This run uses the ASAP7 PDK with modified .lib files. The gates' delay, capacitance and power values were changed, so the results differ from those of the original ASAP7. The other PDK files (.lef, .gds, wire RC) are unchanged.

==> config.mk <==
export PLATFORM = asap7
export DESIGN_NAME = trojan_resp_collector_flat
export DESIGN_NICKNAME = d
export VERILOG_FILES = /design/src/rtl/trojan_resp_collector_if.sv /design/src/rtl/trojan_resp_collector.sv /design/src/flat_wrapper.sv
export SDC_FILE = /design/constraint.sdc
export NUM_CORES = 1
export LEC_CHECK = 0
export BUFFER_PORTS_ARGS = -buffer_cell BUFx4_ASAP7_75t_R
export CORE_MARGIN = 1.2
export CORE_UTILIZATION = 38
export CORNER = TC
export DETAILED_ROUTE_END_ITERATION = 12
export GPL_TIMING_DRIVEN = 0
export RECOVER_POWER = 100
export SYNTH_ARGS = -nofsm -noshare
export SYNTH_HDL_FRONTEND = slang
export SYNTH_SLANG_ARGS = --single-unit
export TC_NLDM_LIB_FILES = /design/modified/asap7sc7p5t_AO_RVT_TT_nldm_211120.lib /design/modified/asap7sc7p5t_INVBUF_RVT_TT_nldm_220122.lib /design/modified/asap7sc7p5t_OA_RVT_TT_nldm_211120.lib /design/modified/asap7sc7p5t_SIMPLE_RVT_TT_nldm_211120.lib /design/modified/asap7sc7p5t_SEQ_RVT_TT_nldm_220123.lib
==> constraint.sdc <==
# times in ps, capacitances in fF
create_clock -name i_ck -period 560 [get_ports i_ck]
set_input_delay 84 -clock i_ck [delete_from_list [all_inputs] [get_ports i_ck]]
set_output_delay 84 -clock i_ck [all_outputs]
set_load 0.5 [all_outputs]
==> src/rtl/trojan_resp_collector_if.sv <==
// trojan_resp_collector_if: vector/response stream from the DUT harness to the collector
interface trojan_resp_collector_if #(parameter int N_IN = 3);
    logic            vec_valid;
    logic [N_IN-1:0] vec_in;
    logic            resp_in;
    modport master (output vec_valid, vec_in, resp_in);
    modport slave  (input  vec_valid, vec_in, resp_in);
endinterface

==> src/rtl/trojan_resp_collector.sv <==
// trojan_resp_collector: captures a truth table from an in-order exhaustive sweep and checks it against GOLDEN
// Optional MISR response signature enabled by defining RESP_MISR_EN; otherwise o_sig_out is 0.
module trojan_resp_collector #(
    parameter int                   N_IN      = 3,
    parameter logic [2**N_IN-1:0]   GOLDEN    = '0,
    parameter int                   SIG_W     = 16,
    parameter logic [SIG_W-1:0]     MISR_POLY = 16'h1021
) (
    input  logic                 i_ck,
    input  logic                 i_reset,
    input  logic                 i_start,
    trojan_resp_collector_if.slave s_if,
    output logic                 o_busy,
    output logic                 o_done,
    output logic                 o_pass,
    output logic [N_IN:0]        o_mism_cnt,
    output logic                 o_fail_valid,
    output logic [N_IN-1:0]      o_first_fail,
    output logic                 o_seq_err,
    output logic [2**N_IN-1:0]   o_resp_map,
    output logic [SIG_W-1:0]     o_sig_out
);
    typedef enum logic [1:0] {IDLE, COLLECT, DONE, ERR} state_t;
    localparam logic [N_IN-1:0] LAST = '1;
    state_t             r_state, w_next;
    logic [N_IN-1:0]    r_exp_idx;
    logic               w_in_col, w_accept, w_bad, w_last, w_mis;
    assign w_in_col = r_state == COLLECT && s_if.vec_valid && !i_start;
    assign w_accept = w_in_col && s_if.vec_in == r_exp_idx;
    assign w_bad    = w_in_col && s_if.vec_in != r_exp_idx;
    assign w_last   = r_exp_idx == LAST;
    assign w_mis    = s_if.resp_in != GOLDEN[r_exp_idx];
    always_comb begin
        w_next = r_state;
        if (i_start)
            w_next = COLLECT;
        else if (w_bad)
            w_next = ERR;
        else if (w_accept && w_last)
            w_next = DONE;
        o_busy = r_state == COLLECT;
        o_done = r_state == DONE;
        o_pass = o_done && o_mism_cnt == '0 && !o_seq_err;
    end
    always_ff @(posedge i_ck) begin
        if (i_reset || i_start) begin
            r_state      <= i_reset ? IDLE : w_next;
            r_exp_idx    <= '0;
            o_mism_cnt   <= '0;
            o_fail_valid <= 1'b0;
            o_first_fail <= '0;
            o_seq_err    <= 1'b0;
            o_resp_map   <= '0;
        end else begin
            r_state <= w_next;
            if (w_accept) begin
                o_resp_map[r_exp_idx] <= s_if.resp_in;
                if (w_mis) begin
                    o_mism_cnt <= o_mism_cnt + 1'b1;
                    if (!o_fail_valid) begin
                        o_first_fail <= r_exp_idx;
                        o_fail_valid <= 1'b1;
                    end
                end
                // hold the index on the final vector so it never wraps
                if (!w_last)
                    r_exp_idx <= r_exp_idx + 1'b1;
            end else if (w_bad) begin
                o_seq_err <= 1'b1;
            end
        end
    end
`ifdef RESP_MISR_EN
    logic [SIG_W-1:0] r_sig;
    always_ff @(posedge i_ck) begin
        if (i_reset || i_start)
            r_sig <= '1;
        else if (w_accept)
            r_sig <= {r_sig[SIG_W-2:0], 1'b0} ^ (r_sig[SIG_W-1] ? MISR_POLY : '0) ^ {{SIG_W-1{1'b0}}, s_if.resp_in};
    end
    assign o_sig_out = r_sig;
`else
    assign o_sig_out = MISR_POLY & '0;
`endif
endmodule

==> src/flat_wrapper.sv <==
// flat-port wrapper written by rule: the top's interface ports become plain ports
module trojan_resp_collector_flat 
#(
    parameter int                   N_IN      = 3,
    parameter logic [2**N_IN-1:0]   GOLDEN    = '0,
    parameter int                   SIG_W     = 16,
    parameter logic [SIG_W-1:0]     MISR_POLY = 16'h1021
)
  (i_ck, i_reset, i_start, o_busy, o_done, o_pass, o_mism_cnt, o_fail_valid, o_first_fail, o_seq_err, o_resp_map, o_sig_out, s_if_vec_valid, s_if_vec_in, s_if_resp_in);
  trojan_resp_collector_if #(.N_IN(N_IN)) s_if_i ();
  input  logic i_ck;
  input  logic i_reset;
  input  logic i_start;
  output logic o_busy;
  output logic o_done;
  output logic o_pass;
  output logic [N_IN:0] o_mism_cnt;
  output logic o_fail_valid;
  output logic [N_IN-1:0] o_first_fail;
  output logic o_seq_err;
  output logic [2**N_IN-1:0] o_resp_map;
  output logic [SIG_W-1:0] o_sig_out;
  input wire logic [$bits(s_if_i.vec_valid)-1:0] s_if_vec_valid;
  input wire logic [$bits(s_if_i.vec_in)-1:0] s_if_vec_in;
  input wire logic [$bits(s_if_i.resp_in)-1:0] s_if_resp_in;
  assign s_if_i.vec_valid = s_if_vec_valid;
  assign s_if_i.vec_in = s_if_vec_in;
  assign s_if_i.resp_in = s_if_resp_in;
  trojan_resp_collector #(.N_IN(N_IN), .GOLDEN(GOLDEN), .SIG_W(SIG_W), .MISR_POLY(MISR_POLY)) u_core (.i_ck(i_ck), .i_reset(i_reset), .i_start(i_start), .s_if(s_if_i), .o_busy(o_busy), .o_done(o_done), .o_pass(o_pass), .o_mism_cnt(o_mism_cnt), .o_fail_valid(o_fail_valid), .o_first_fail(o_first_fail), .o_seq_err(o_seq_err), .o_resp_map(o_resp_map), .o_sig_out(o_sig_out));
endmodule
==> asap7_excerpts/config.mk <==
# Excerpt of asap7/config.mk
# The design's config.mk overrides what is set with ?=.
export DONT_USE_CELLS          = *x1p*_ASAP7* *xp*_ASAP7*
export DONT_USE_CELLS          += SDF* ICG*
export IO_PLACER_H             ?= M4
export IO_PLACER_V             ?= M5
export PLACE_DENSITY ?= 0.60
export MIN_ROUTING_LAYER       ?= M2
export MIN_CLK_ROUTING_LAYER   ?= M4
export MAX_ROUTING_LAYER       ?= M7
==> asap7_excerpts/tech.lef <==
# Excerpt of asap7/lef/asap7_tech_1x_201209.lef
LAYER M1
  TYPE ROUTING ;
  DIRECTION VERTICAL ;
  PITCH 0.036 ;
  WIDTH 0.018 ;
END M1
LAYER M2
  TYPE ROUTING ;
  DIRECTION HORIZONTAL ;
  WIDTH 0.018 ;
  PITCH 0.045 0.036 ;
END M2
LAYER M3
  TYPE ROUTING ;
  DIRECTION VERTICAL ;
  PITCH 0.036 ;
  WIDTH 0.018 ;
END M3
LAYER M4
  TYPE ROUTING ;
  DIRECTION HORIZONTAL ;
  PITCH 0.048 ;
  WIDTH 0.024 ;
END M4
LAYER M5
  TYPE ROUTING ;
  DIRECTION VERTICAL ;
  PITCH 0.048 ;
  WIDTH 0.024 ;
END M5
LAYER M6
  TYPE ROUTING ;
  DIRECTION HORIZONTAL ;
  PITCH 0.064 ;
  WIDTH 0.032 ;
END M6
LAYER M7
  TYPE ROUTING ;
  DIRECTION VERTICAL ;
  PITCH 0.064 ;
  WIDTH 0.032 ;
  TYPE ROUTING ;
  DIRECTION VERTICAL ;
END M7
# Excerpt of asap7/lef/asap7sc7p5t_28_R_1x_220121a.lef
SITE asap7sc7p5t
  CLASS CORE ;
  SIZE 0.054 BY 0.270 ;
END asap7sc7p5t
==> asap7_excerpts/setRC.tcl <==
# Excerpt of asap7/setRC.tcl
# kohm/um and fF/um, for estimates until the routed wires are extracted.
set_layer_rc -layer M2 -resistance 4.62311E-02 -capacitance 1.84542E-01
set_layer_rc -layer M3 -resistance 3.63251E-02 -capacitance 1.53955E-01
set_layer_rc -layer M4 -resistance 2.03083E-02 -capacitance 1.89434E-01
set_layer_rc -layer M5 -resistance 1.93005E-02 -capacitance 1.71593E-01
set_layer_rc -layer M6 -resistance 1.18619E-02 -capacitance 1.76146E-01
set_layer_rc -layer M7 -resistance 1.25311E-02 -capacitance 1.47030E-01
set_wire_rc -signal -resistance 3.23151E-02 -capacitance 1.73323E-01
set_wire_rc -clock -resistance 5.13971E-02 -capacitance 1.44549E-01
==> asap7_excerpts/modified/cells.lib <==
/* modified .lib: these are not the original PDK's values */
/* An excerpt, not the whole library; the values are the modified ones that the flow read. Cells:
   for some kinds of gate, the type with the most instances after synthesis. Some cells of the worst
   setup path after layout are included. Some of that path's arcs have their delay table, with only
   the index points near the path's slews and loads. The other tables are samples, cut to their
   first index points. All files have the units and conditions of the first. Everything else is left
   out. */
/* /design/modified/asap7sc7p5t_AO_RVT_TT_nldm_211120.lib (modified) */
library (asap7sc7p5t_AO_RVT_TT_nldm_211120) {
  delay_model : table_lookup;
  capacitive_load_unit (1,ff);
  leakage_power_unit : "1pW";
  time_unit : "1ps";
  voltage_unit : "1V";
  nom_voltage : 0.7;
  lu_table_template (delay_template_7x7_x1) {
    variable_1 : input_net_transition;
    variable_2 : total_output_net_capacitance;
  }
  cell (AOI211x1_ASAP7_75t_R) {
    area : 0.17496;
    leakage_power () {
      value : 96.1597;
    }
    pin (Y) {
      direction : output;
      function : "(!A1 * !B * !C) + (!A2 * !B * !C)";
      timing () {
        related_pin : "A1";
        timing_sense : negative_unate;
        timing_type : combinational;
        cell_rise (delay_template_7x7_x1) {
          index_1 ("5, 10, 20");
          index_2 ("0.72, 1.44");
          values ( \
            "12.0894, 15.9081", \
            "13.2752, 17.1041", \
            "15.2474, 19.1227" \
          );
        }
      }
    }
    pin (A1) {
      direction : input;
      capacitance : 1.05954;
      rise_capacitance : 1.04924;
      fall_capacitance : 1.05954;
    }
    pin (A2) {
      direction : input;
      capacitance : 1.16752;
      rise_capacitance : 1.14716;
      fall_capacitance : 1.16752;
    }
    pin (B) {
      direction : input;
      capacitance : 1.13607;
      rise_capacitance : 1.11838;
      fall_capacitance : 1.13607;
    }
    pin (C) {
      direction : input;
      capacitance : 1.24381;
      rise_capacitance : 1.24381;
      fall_capacitance : 1.24293;
    }
  }
}
/* /design/modified/asap7sc7p5t_INVBUF_RVT_TT_nldm_220122.lib (modified) */
library (asap7sc7p5t_INVBUF_RVT_TT_nldm_211120) {
  lu_table_template (delay_template_7x7_x1) {
    variable_1 : input_net_transition;
    variable_2 : total_output_net_capacitance;
  }
  power_lut_template (power_template_7x7_x1) {
    variable_1 : input_transition_time;
    variable_2 : total_output_net_capacitance;
  }
  cell (BUFx2_ASAP7_75t_R) {
    area : 0.0729;
    leakage_power () {
      value : 251.024;
    }
    pin (Y) {
      direction : output;
      function : "A";
      internal_power () {
        related_pin : "A";
        rise_power (power_template_7x7_x1) {
          index_1 ("5, 10");
          index_2 ("1.44, 2.88");
          values ( \
            "0.111228, 0.116547", \
            "0.108895, 0.113772" \
          );
        }
      }
    }
    pin (A) {
      direction : input;
      capacitance : 0.486194;
      rise_capacitance : 0.486194;
      fall_capacitance : 0.486149;
    }
  }
  cell (BUFx4_ASAP7_75t_R) {
    area : 0.10206;
    pin (Y) {
      direction : output;
      function : "A";
      timing () {
        related_pin : "A";
        timing_sense : positive_unate;
        timing_type : combinational;
        cell_rise (delay_template_7x7_x1) {
          index_1 ("10, 20, 40");
          index_2 ("2.88, 5.76, 11.52");
          values ( \
            "18.8025, 21.7572, 26.5178", \
            "21.4431, 24.2612, 29.081", \
            "26.3518, 29.1704, 34.012" \
          );
        }
      }
    }
    pin (A) {
      direction : input;
      capacitance : 0.490263;
      rise_capacitance : 0.490263;
      fall_capacitance : 0.490121;
    }
  }
  cell (INVx1_ASAP7_75t_R) {
    area : 0.04374;
    leakage_power () {
      value : 75.715;
    }
    pin (Y) {
      direction : output;
      function : "!A";
      timing () {
        related_pin : "A";
        timing_sense : negative_unate;
        timing_type : combinational;
        cell_rise (delay_template_7x7_x1) {
          index_1 ("5, 10, 20");
          index_2 ("0.72, 1.44");
          values ( \
            "5.94015, 8.46348", \
            "7.48145, 9.98967", \
            "9.97015, 13.131" \
          );
        }
      }
      internal_power () {
        related_pin : "A";
        rise_power (power_template_7x7_x1) {
          index_1 ("5, 10, 20");
          index_2 ("0.72, 1.44");
          values ( \
            "0.124008, 0.127252", \
            "0.118562, 0.121623", \
            "0.116652, 0.118587" \
          );
        }
      }
    }
    pin (A) {
      direction : input;
      capacitance : 0.731515;
      rise_capacitance : 0.731515;
      fall_capacitance : 0.731183;
    }
  }
}
/* /design/modified/asap7sc7p5t_OA_RVT_TT_nldm_211120.lib (modified) */
library (asap7sc7p5t_OA_RVT_TT_nldm_211120) {
  lu_table_template (delay_template_7x7_x1) {
    variable_1 : input_net_transition;
    variable_2 : total_output_net_capacitance;
  }
  cell (OA211x2_ASAP7_75t_R) {
    area : 0.11664;
    leakage_power () {
      value : 283.618;
    }
    pin (Y) {
      direction : output;
      function : "(A1 * B * C) + (A2 * B * C)";
      timing () {
        related_pin : "A1";
        timing_sense : positive_unate;
        timing_type : combinational;
        cell_rise (delay_template_7x7_x1) {
          index_1 ("5, 10");
          index_2 ("1.44, 2.88, 5.76");
          values ( \
            "24.2258, 28.0812, 34.5182", \
            "25.5233, 29.3835, 35.8129" \
          );
        }
      }
    }
    pin (A1) {
      direction : input;
      capacitance : 0.53202;
      rise_capacitance : 0.526604;
      fall_capacitance : 0.53202;
    }
    pin (A2) {
      direction : input;
      capacitance : 0.56343;
      rise_capacitance : 0.56315;
      fall_capacitance : 0.56343;
    }
    pin (B) {
      direction : input;
      capacitance : 0.429255;
      rise_capacitance : 0.429255;
      fall_capacitance : 0.422428;
    }
    pin (C) {
      direction : input;
      capacitance : 0.440855;
      rise_capacitance : 0.440855;
      fall_capacitance : 0.431483;
    }
  }
}
/* /design/modified/asap7sc7p5t_SIMPLE_RVT_TT_nldm_211120.lib (modified) */
library (asap7sc7p5t_SIMPLE_RVT_TT_nldm_211120) {
  lu_table_template (delay_template_7x7_x1) {
    variable_1 : input_net_transition;
    variable_2 : total_output_net_capacitance;
  }
  cell (AND3x1_ASAP7_75t_R) {
    area : 0.08748;
    pin (Y) {
      direction : output;
      function : "(A * B * C)";
      timing () {
        related_pin : "C";
        timing_sense : positive_unate;
        timing_type : combinational;
        cell_rise (delay_template_7x7_x1) {
          index_1 ("5, 10, 20, 40");
          index_2 ("0.72, 1.44, 2.88");
          values ( \
            "27.2629, 31.6489, 39.2178", \
            "28.4127, 32.7912, 40.3507", \
            "30.4619, 34.8289, 42.3701", \
            "33.8571, 38.3313, 45.9858" \
          );
        }
      }
    }
    pin (A) {
      direction : input;
      capacitance : 0.507189;
      rise_capacitance : 0.506628;
      fall_capacitance : 0.507189;
    }
    pin (B) {
      direction : input;
      capacitance : 0.475593;
      rise_capacitance : 0.475593;
      fall_capacitance : 0.465347;
    }
    pin (C) {
      direction : input;
      capacitance : 0.474969;
      rise_capacitance : 0.474969;
      fall_capacitance : 0.463778;
    }
  }
  cell (AND4x1_ASAP7_75t_R) {
    area : 0.10206;
    pin (Y) {
      direction : output;
      function : "(A * B * C * D)";
      timing () {
        related_pin : "B";
        timing_sense : positive_unate;
        timing_type : combinational;
        cell_rise (delay_template_7x7_x1) {
          index_1 ("40, 80");
          index_2 ("0.72, 1.44, 2.88");
          values ( \
            "41.6934, 46.6002, 54.624", \
            "49.1882, 54.2105, 62.6656" \
          );
        }
      }
    }
    pin (A) {
      direction : input;
      capacitance : 0.511373;
      rise_capacitance : 0.510378;
      fall_capacitance : 0.511373;
    }
    pin (B) {
      direction : input;
      capacitance : 0.475168;
      rise_capacitance : 0.475168;
      fall_capacitance : 0.465405;
    }
    pin (C) {
      direction : input;
      capacitance : 0.472401;
      rise_capacitance : 0.472401;
      fall_capacitance : 0.461037;
    }
    pin (D) {
      direction : input;
      capacitance : 0.48829;
      rise_capacitance : 0.48829;
      fall_capacitance : 0.47713;
    }
  }
  cell (AND5x1_ASAP7_75t_R) {
    area : 0.11664;
    leakage_power () {
      value : 137.373;
    }
    pin (Y) {
      direction : output;
      function : "(A * B * C * D * E)";
    }
    pin (A) {
      direction : input;
      capacitance : 0.44329;
      rise_capacitance : 0.441647;
      fall_capacitance : 0.44329;
    }
    pin (B) {
      direction : input;
      capacitance : 0.402189;
      rise_capacitance : 0.402189;
      fall_capacitance : 0.393003;
    }
    pin (C) {
      direction : input;
      capacitance : 0.401391;
      rise_capacitance : 0.401391;
      fall_capacitance : 0.391202;
    }
    pin (D) {
      direction : input;
      capacitance : 0.402629;
      rise_capacitance : 0.402629;
      fall_capacitance : 0.39153;
    }
    pin (E) {
      direction : input;
      capacitance : 0.434321;
      rise_capacitance : 0.434321;
      fall_capacitance : 0.422359;
    }
  }
  cell (NAND2x1_ASAP7_75t_R) {
    area : 0.08748;
    leakage_power () {
      value : 129.554;
    }
    pin (Y) {
      direction : output;
      function : "(!A) + (!B)";
      timing () {
        related_pin : "A";
        timing_sense : negative_unate;
        timing_type : combinational;
        cell_rise (delay_template_7x7_x1) {
          index_1 ("5, 10");
          index_2 ("0.72, 1.44");
          values ( \
            "8.19791, 10.5396", \
            "9.55307, 11.9717" \
          );
        }
      }
    }
    pin (A) {
      direction : input;
      capacitance : 1.17832;
      rise_capacitance : 1.17832;
      fall_capacitance : 1.13523;
    }
    pin (B) {
      direction : input;
      capacitance : 1.17849;
      rise_capacitance : 1.17672;
      fall_capacitance : 1.17849;
    }
  }
  cell (NOR3x1_ASAP7_75t_R) {
    area : 0.16038;
    leakage_power () {
      value : 198.614;
    }
    pin (Y) {
      direction : output;
      function : "(!A * !B * !C)";
      timing () {
        related_pin : "A";
        timing_sense : negative_unate;
        timing_type : combinational;
        cell_rise (delay_template_7x7_x1) {
          index_1 ("5, 10, 20");
          index_2 ("0.72, 1.44, 2.88");
          values ( \
            "10.3546, 13.7307, 20.2888", \
            "11.8764, 15.3462, 21.8556", \
            "14.5848, 18.5751, 25.1122" \
          );
        }
      }
    }
    pin (A) {
      direction : input;
      capacitance : 1.13162;
      rise_capacitance : 1.13162;
      fall_capacitance : 1.12897;
    }
    pin (B) {
      direction : input;
      capacitance : 1.09926;
      rise_capacitance : 1.05519;
      fall_capacitance : 1.09926;
    }
    pin (C) {
      direction : input;
      capacitance : 1.06227;
      rise_capacitance : 1.01355;
      fall_capacitance : 1.06227;
    }
  }
  cell (OR4x1_ASAP7_75t_R) {
    area : 0.10206;
    leakage_power () {
      value : 126.134;
    }
    pin (Y) {
      direction : output;
      function : "(A) + (B) + (C) + (D)";
      timing () {
        related_pin : "A";
        timing_sense : positive_unate;
        timing_type : combinational;
        cell_rise (delay_template_7x7_x1) {
          index_1 ("5, 10, 20");
          index_2 ("0.72, 1.44");
          values ( \
            "16.7357, 20.5371", \
            "18.8373, 22.6208", \
            "22.4518, 26.2375" \
          );
        }
      }
    }
    pin (A) {
      direction : input;
      capacitance : 0.536558;
      rise_capacitance : 0.536558;
      fall_capacitance : 0.533248;
    }
    pin (B) {
      direction : input;
      capacitance : 0.496669;
      rise_capacitance : 0.486967;
      fall_capacitance : 0.496669;
    }
    pin (C) {
      direction : input;
      capacitance : 0.492999;
      rise_capacitance : 0.483326;
      fall_capacitance : 0.492999;
    }
    pin (D) {
      direction : input;
      capacitance : 0.510509;
      rise_capacitance : 0.499313;
      fall_capacitance : 0.510509;
    }
  }
  cell (TIELOx1_ASAP7_75t_R) {
    area : 0.04374;
    leakage_power () {
      value : 1.73837;
    }
    pin (L) {
      direction : output;
      function : "0";
    }
  }
  cell (XNOR2x2_ASAP7_75t_R) {
    area : 0.16038;
    leakage_power () {
      value : 418.67;
    }
    pin (Y) {
      direction : output;
      function : "(A * B) + (!A * !B)";
      timing () {
        related_pin : "A";
        timing_sense : positive_unate;
        timing_type : combinational;
        when : "B";
        cell_rise (delay_template_7x7_x1) {
          index_1 ("5, 10");
          index_2 ("1.44, 2.88");
          values ( \
            "22.1207, 25.8538", \
            "23.287, 27.0197" \
          );
        }
      }
    }
    pin (A) {
      direction : input;
      capacitance : 1.06992;
      rise_capacitance : 1.06523;
      fall_capacitance : 1.06992;
    }
    pin (B) {
      direction : input;
      capacitance : 1.03438;
      rise_capacitance : 1.03438;
      fall_capacitance : 0.919347;
    }
  }
}
/* /design/modified/asap7sc7p5t_SEQ_RVT_TT_nldm_220123.lib (modified) */
library (asap7sc7p5t_SEQ_RVT_TT_nldm_220123) {
  lu_table_template (delay_template_7x7) {
    variable_1 : input_net_transition;
    variable_2 : total_output_net_capacitance;
  }
  power_lut_template (passive_power_template_7x1) {
    variable_1 : input_transition_time;
  }
  cell (DFFHQNx1_ASAP7_75t_R) {
    area : 0.2916;
    leakage_power () {
      value : 413.527;
    }
    pin (QN) {
      direction : output;
      function : "IQN";
      timing () {
        related_pin : "CLK";
        timing_sense : non_unate;
        timing_type : rising_edge;
        cell_rise (delay_template_7x7) {
          index_1 ("20, 40");
          index_2 ("2.88, 5.76");
          values ( \
            "67.9209, 81.8932", \
            "73.6001, 87.5678" \
          );
        }
      }
    }
    pin (CLK) {
      direction : input;
      capacitance : 0.408273;
      rise_capacitance : 0.408042;
      fall_capacitance : 0.408273;
      internal_power () {
        when : "(!D * !QN)";
        fall_power (passive_power_template_7x1) {
          index_1 ("5, 10, 20");
          values ( \
            "0.338564, 0.336539, 0.333059" \
          );
        }
      }
    }
    pin (D) {
      direction : input;
      capacitance : 0.480587;
      rise_capacitance : 0.480587;
      fall_capacitance : 0.477907;
    }
    ff (IQN,IQNN) {
      clocked_on : "CLK";
      next_state : "!D";
    }
  }
}
The following results are with the modified .lib, not the original.
==> Use of the excerpt's cells after synthesis <==
{ "synth_cells_by_type": {"columns": ["lib_cell", "n", "area_um2"], "rows": [
  ["INVx1", 27, 1.181],
  ["BUFx2", 26, 1.895],
  ["DFFHQNx1", 22, 6.415],
  ["AND5x1", 8, 0.933],
  ["OA211x2", 8, 0.933],
  ["OR4x1", 7, 0.714],
  ["AND3x1", 7, 0.612],
  ["NAND2x1", 6, 0.525],
  ["AOI211x1", 5, 0.875],
  ["XNOR2x2", 3, 0.481],
  ["NOR3x1", 2, 0.321],
  ["AND4x1", 2, 0.204],
  ["TIELOx1", 1, 0.044],
  ["other types (12)", 35, 3.689],
  ["all cells", 159, 18.823]
]} }

==> Worst setup path after layout, arc by arc <==
With extracted wires. A load is pins plus wire; the timer also models wire resistance, so a delay can differ from the table's value at that load.
{ "layout_path_start": {"path_kind": "register -> output", "launch_clock_arrival_ps": 33.8} }
{ "layout_path_arcs": {"columns": ["lib_cell", "arc", "edges", "input_wire_delay_ps", "input_slew_ps", "output_load_fF", "cell_delay_ps"], "rows": [
  ["DFFHQNx1", "CLK->QN", "rise->rise", 0.0, 26.3, 4.05, 75.2],
  ["AND4x1", "B->Y", "rise->rise", 0.4, 50.6, 0.58, 42.7],
  ["AND3x1", "C->Y", "rise->rise", 0.0, 16.2, 0.54, 28.6],
  ["BUFx4", "A->Y", "rise->rise", 0.0, 13.8, 0.77, 17.7]
]} }
{ "layout_capture": {"t_arrival_ps": 198.6, "required_ps": 476.0, "setup_slack_ps": 277.4} }

The following results are with the modified .lib, not the original.
==> results.json <==
{
  "status": "finished clean",
  "startpoint": "u_core.o_mism_cnt[1]",
  "arrival_ps": 199,
  "die_area_sq_um": 89.08,
  "crit_chain": "AND4x1 -> AND3x1 -> BUFx4",
  "portBuffers": 26,
  "slew_viol_final": 0,
  "critPathCaptureType": "output port",
  "grt_use_m2_pct": 11.99,
  "finalClockSkew_ps": 2.491,
  "top_usage_layer": "M2",
  "root_buffer": "BUFx2",
  "crit_path_start_kind": "flip-flop",
  "grt_pass1_wl_um": 660,
  "register_area_sq_um": 6.415,
  "ctsHtreeMaxLevel": 1,
  "cts_hold_buf": 0,
  "wl_um": 407,
  "hp-class": "reg -> reg",
  "fp.dieW_um": 9.438,
  "rr_endpoint": "u_core.o_resp_map[7]",
  "viasPerCell": 5.933,
  "path_clk_slew_ps": 26,
  "layout-drive-gt1-share_pct": 39.90,
  "rsz0062_at_grt": "false",
  "tns_ps": 0,
  "drc": 0,
  "avgSynthCellArea_sq_um": 0.1184,
  "synth.area.top_cells": "DFFHQNx1, BUFx2, INVx1, AND5x1, OA211x2",
  "place_area_sq_um": 23.59,
  "grt_use_m3_pct": 11.78,
  "stdcell_area_sq_um": 23.79,
  "syn2layout_area_growth_pct": 26.41,
  "worstSetupPathType": "reg -> out",
  "wl_per_cell_um": 1.609,
  "fillers": 272,
  "synth_area_sq_um": 18.82,
  "yosysTopAreaCell": "DFFHQNx1",
  "start_util_pct": 40.03,
  "max_stage_delay_ps": 75,
  "grt_pass1_vias": 1383,
  "m4_length_um": 29,
  "die_h_um": 9.438,
  "std_cell_rows": 25,
  "finalHoldViolCount": 0,
  "leakage_uw": 0.03894,
  "fmax_ghz": 3.539,
  "route.m3.wl_um": 204,
  "crit_slowest_cell": "DFFHQNx1",
  "finalSetupViolCount": 0,
  "postCtsSetupBuffers": 0,
  "numCtsBuffers": 3,
  "wirelength_m2_um": 152,
  "ys_ff_latch": 22,
  "async_reset_ff_share_pct": 0,
  "track_usage_pct": 5.799,
  "cts-resized-gates": 0,
  "vias": 1501,
  "firstDrtPassIters": 2,
  "pin_count": 44,
  "final_antenna_net_count": 0,
  "tightest_slew_ps": 50.57,
  "synth_top_cells_by_count": "INVx1, BUFx2, DFFHQNx1",
  "synth_warnings": 1,
  "peakVddDrop_uv": 571.8,
  "clock_latency_ps": 34,
  "grt_util_m4_pct": 2.023,
  "max_slew_margin_pct": 84.20,
  "cts_sinks": 22,
  "endpoint": "o_pass",
  "whs_path_depth": 1,
  "reg2reg_depth": 4,
  "fin_ws_ps": 277.4,
  "r2r_slack_ps": 290,
  "pre_cts_ws_ps": 260.7,
  "multi_input_area_sq_um": 9.200,
  "yosysTopAreaCellShare_pct": 34.08,
  "synth_cells": 159,
  "synth.yosys.seq_area_share_pct": 34.08,
  "grt-ovfl-total": 0,
  "drt_iter0_drc": 6,
  "nets": 213,
  "cts_tree": "done",
  "clockBufferDepth": 2,
  "gp_congestion": 0.4886,
  "yosysMostFrequentCell": "INVx1",
  "core_sq_um": 47.02,
  "p_total_uw": 53.85,
  "synth_ff_type": "DFFHQNx1",
  "crit_fanout": 5,
  "reg2reg_from": "u_core.r_exp_idx[2]",
  "post-route-period-util_pct": 50.46,
  "grt_max_degree": 12,
  "period_minus_slack_ps": 282.6,
  "required_ps": 476,
  "diodes": 0,
  "pwr_density_cell_nw_per_um2": 2263,
  "synth_cell_types": 25,
  "drv_cap": 0,
  "dp_hpwl_um": 324.3
}
worst min-delay path by stage:
stage                                      start                     end  slack, ps
after floorplan           u_core.o_first_fail[0]  u_core.o_first_fail[0]         59
after global placement    u_core.o_first_fail[2]  u_core.o_first_fail[2]         61
after detailed placement  u_core.o_first_fail[2]  u_core.o_first_fail[2]         61
after CTS                 u_core.o_first_fail[0]  u_core.o_first_fail[0]         62
after global routing      u_core.o_first_fail[1]  u_core.o_first_fail[1]         64
final                     u_core.o_first_fail[0]  u_core.o_first_fail[0]         61
registers in the layout (all words and copies together), names as in the netlist:
| register | cells |
|---|---|
| u_core.o_fail_valid | 1 |
| u_core.r_state | 2 |
| u_core.o_resp_map | 8 |
| u_core.o_first_fail | 3 |
| u_core.r_exp_idx | 3 |
| u_core.o_seq_err | 1 |
| u_core.o_mism_cnt | 4 |
critical path: cells and delay by family, from the launching register on:
family                 cells  cell delay (ps)
AND/OR/NAND/NOR            2               71
buffers and inverters      1               18
flip-flops                 1               75
cells by family after synthesis:
| logic type | share of synthesized area (%) |
|---|---|
| xor+xnor | 2.556 |
| buf+inv | 16.81 |
| other cells | 0.2324 |
| flops | 34.08 |
| compound gates | 18.05 |
| simple gates | 28.27 |
routing by layer:
metal  vias to the layer above  part of all wire [%]
M4                          35                   7.1
M2                         769                    37
M5                           0                   5.4
M3                          86                    50
M7                           -                     0
M6                           0                     0
M1                         611                     -
placed cells by master, fill, tap and decap left out, drive strengths merged, types with 6 or more instances in the layout:
master  instances
NAND2           6
AND5            8
INV            27
DFFHQN         22
TIELO          16
BUF            56
OR4             7
OA211           8
OR5             6
AND3            7
OA21            6
OR3             7
final cells by class:
class	count	area share [%]
Sequential cell	22	26.96
Multi-Input combinational cell	82	38.66
Tap cell	50	6.127
Inverter	27	4.963
Buffer	27	8.272
Timing Repair Buffer	26	11.15
Tie cell	16	2.941
Clock buffer	3	0.9191
metrics by stage:
step	utilization, %	cells	hold slack, ps
CTS	50.64	253	61.55
detailed placement	50.17	250	61.07
global placement	50.17	250	61.39
finish	50.60	253	60.65
global route	50.60	253	64.44
floorplan	-	174	59.24
where the power goes:
part,leakage (uW),internal [uW],switching (uW)
clock,0.000377,3.62,13.0
combinational,0.0299,4.04,5.54
sequential,0.00868,27.4,0.253
total,0.0389,35.1,18.8
Note: power is estimated with default switching activity, not from simulation.
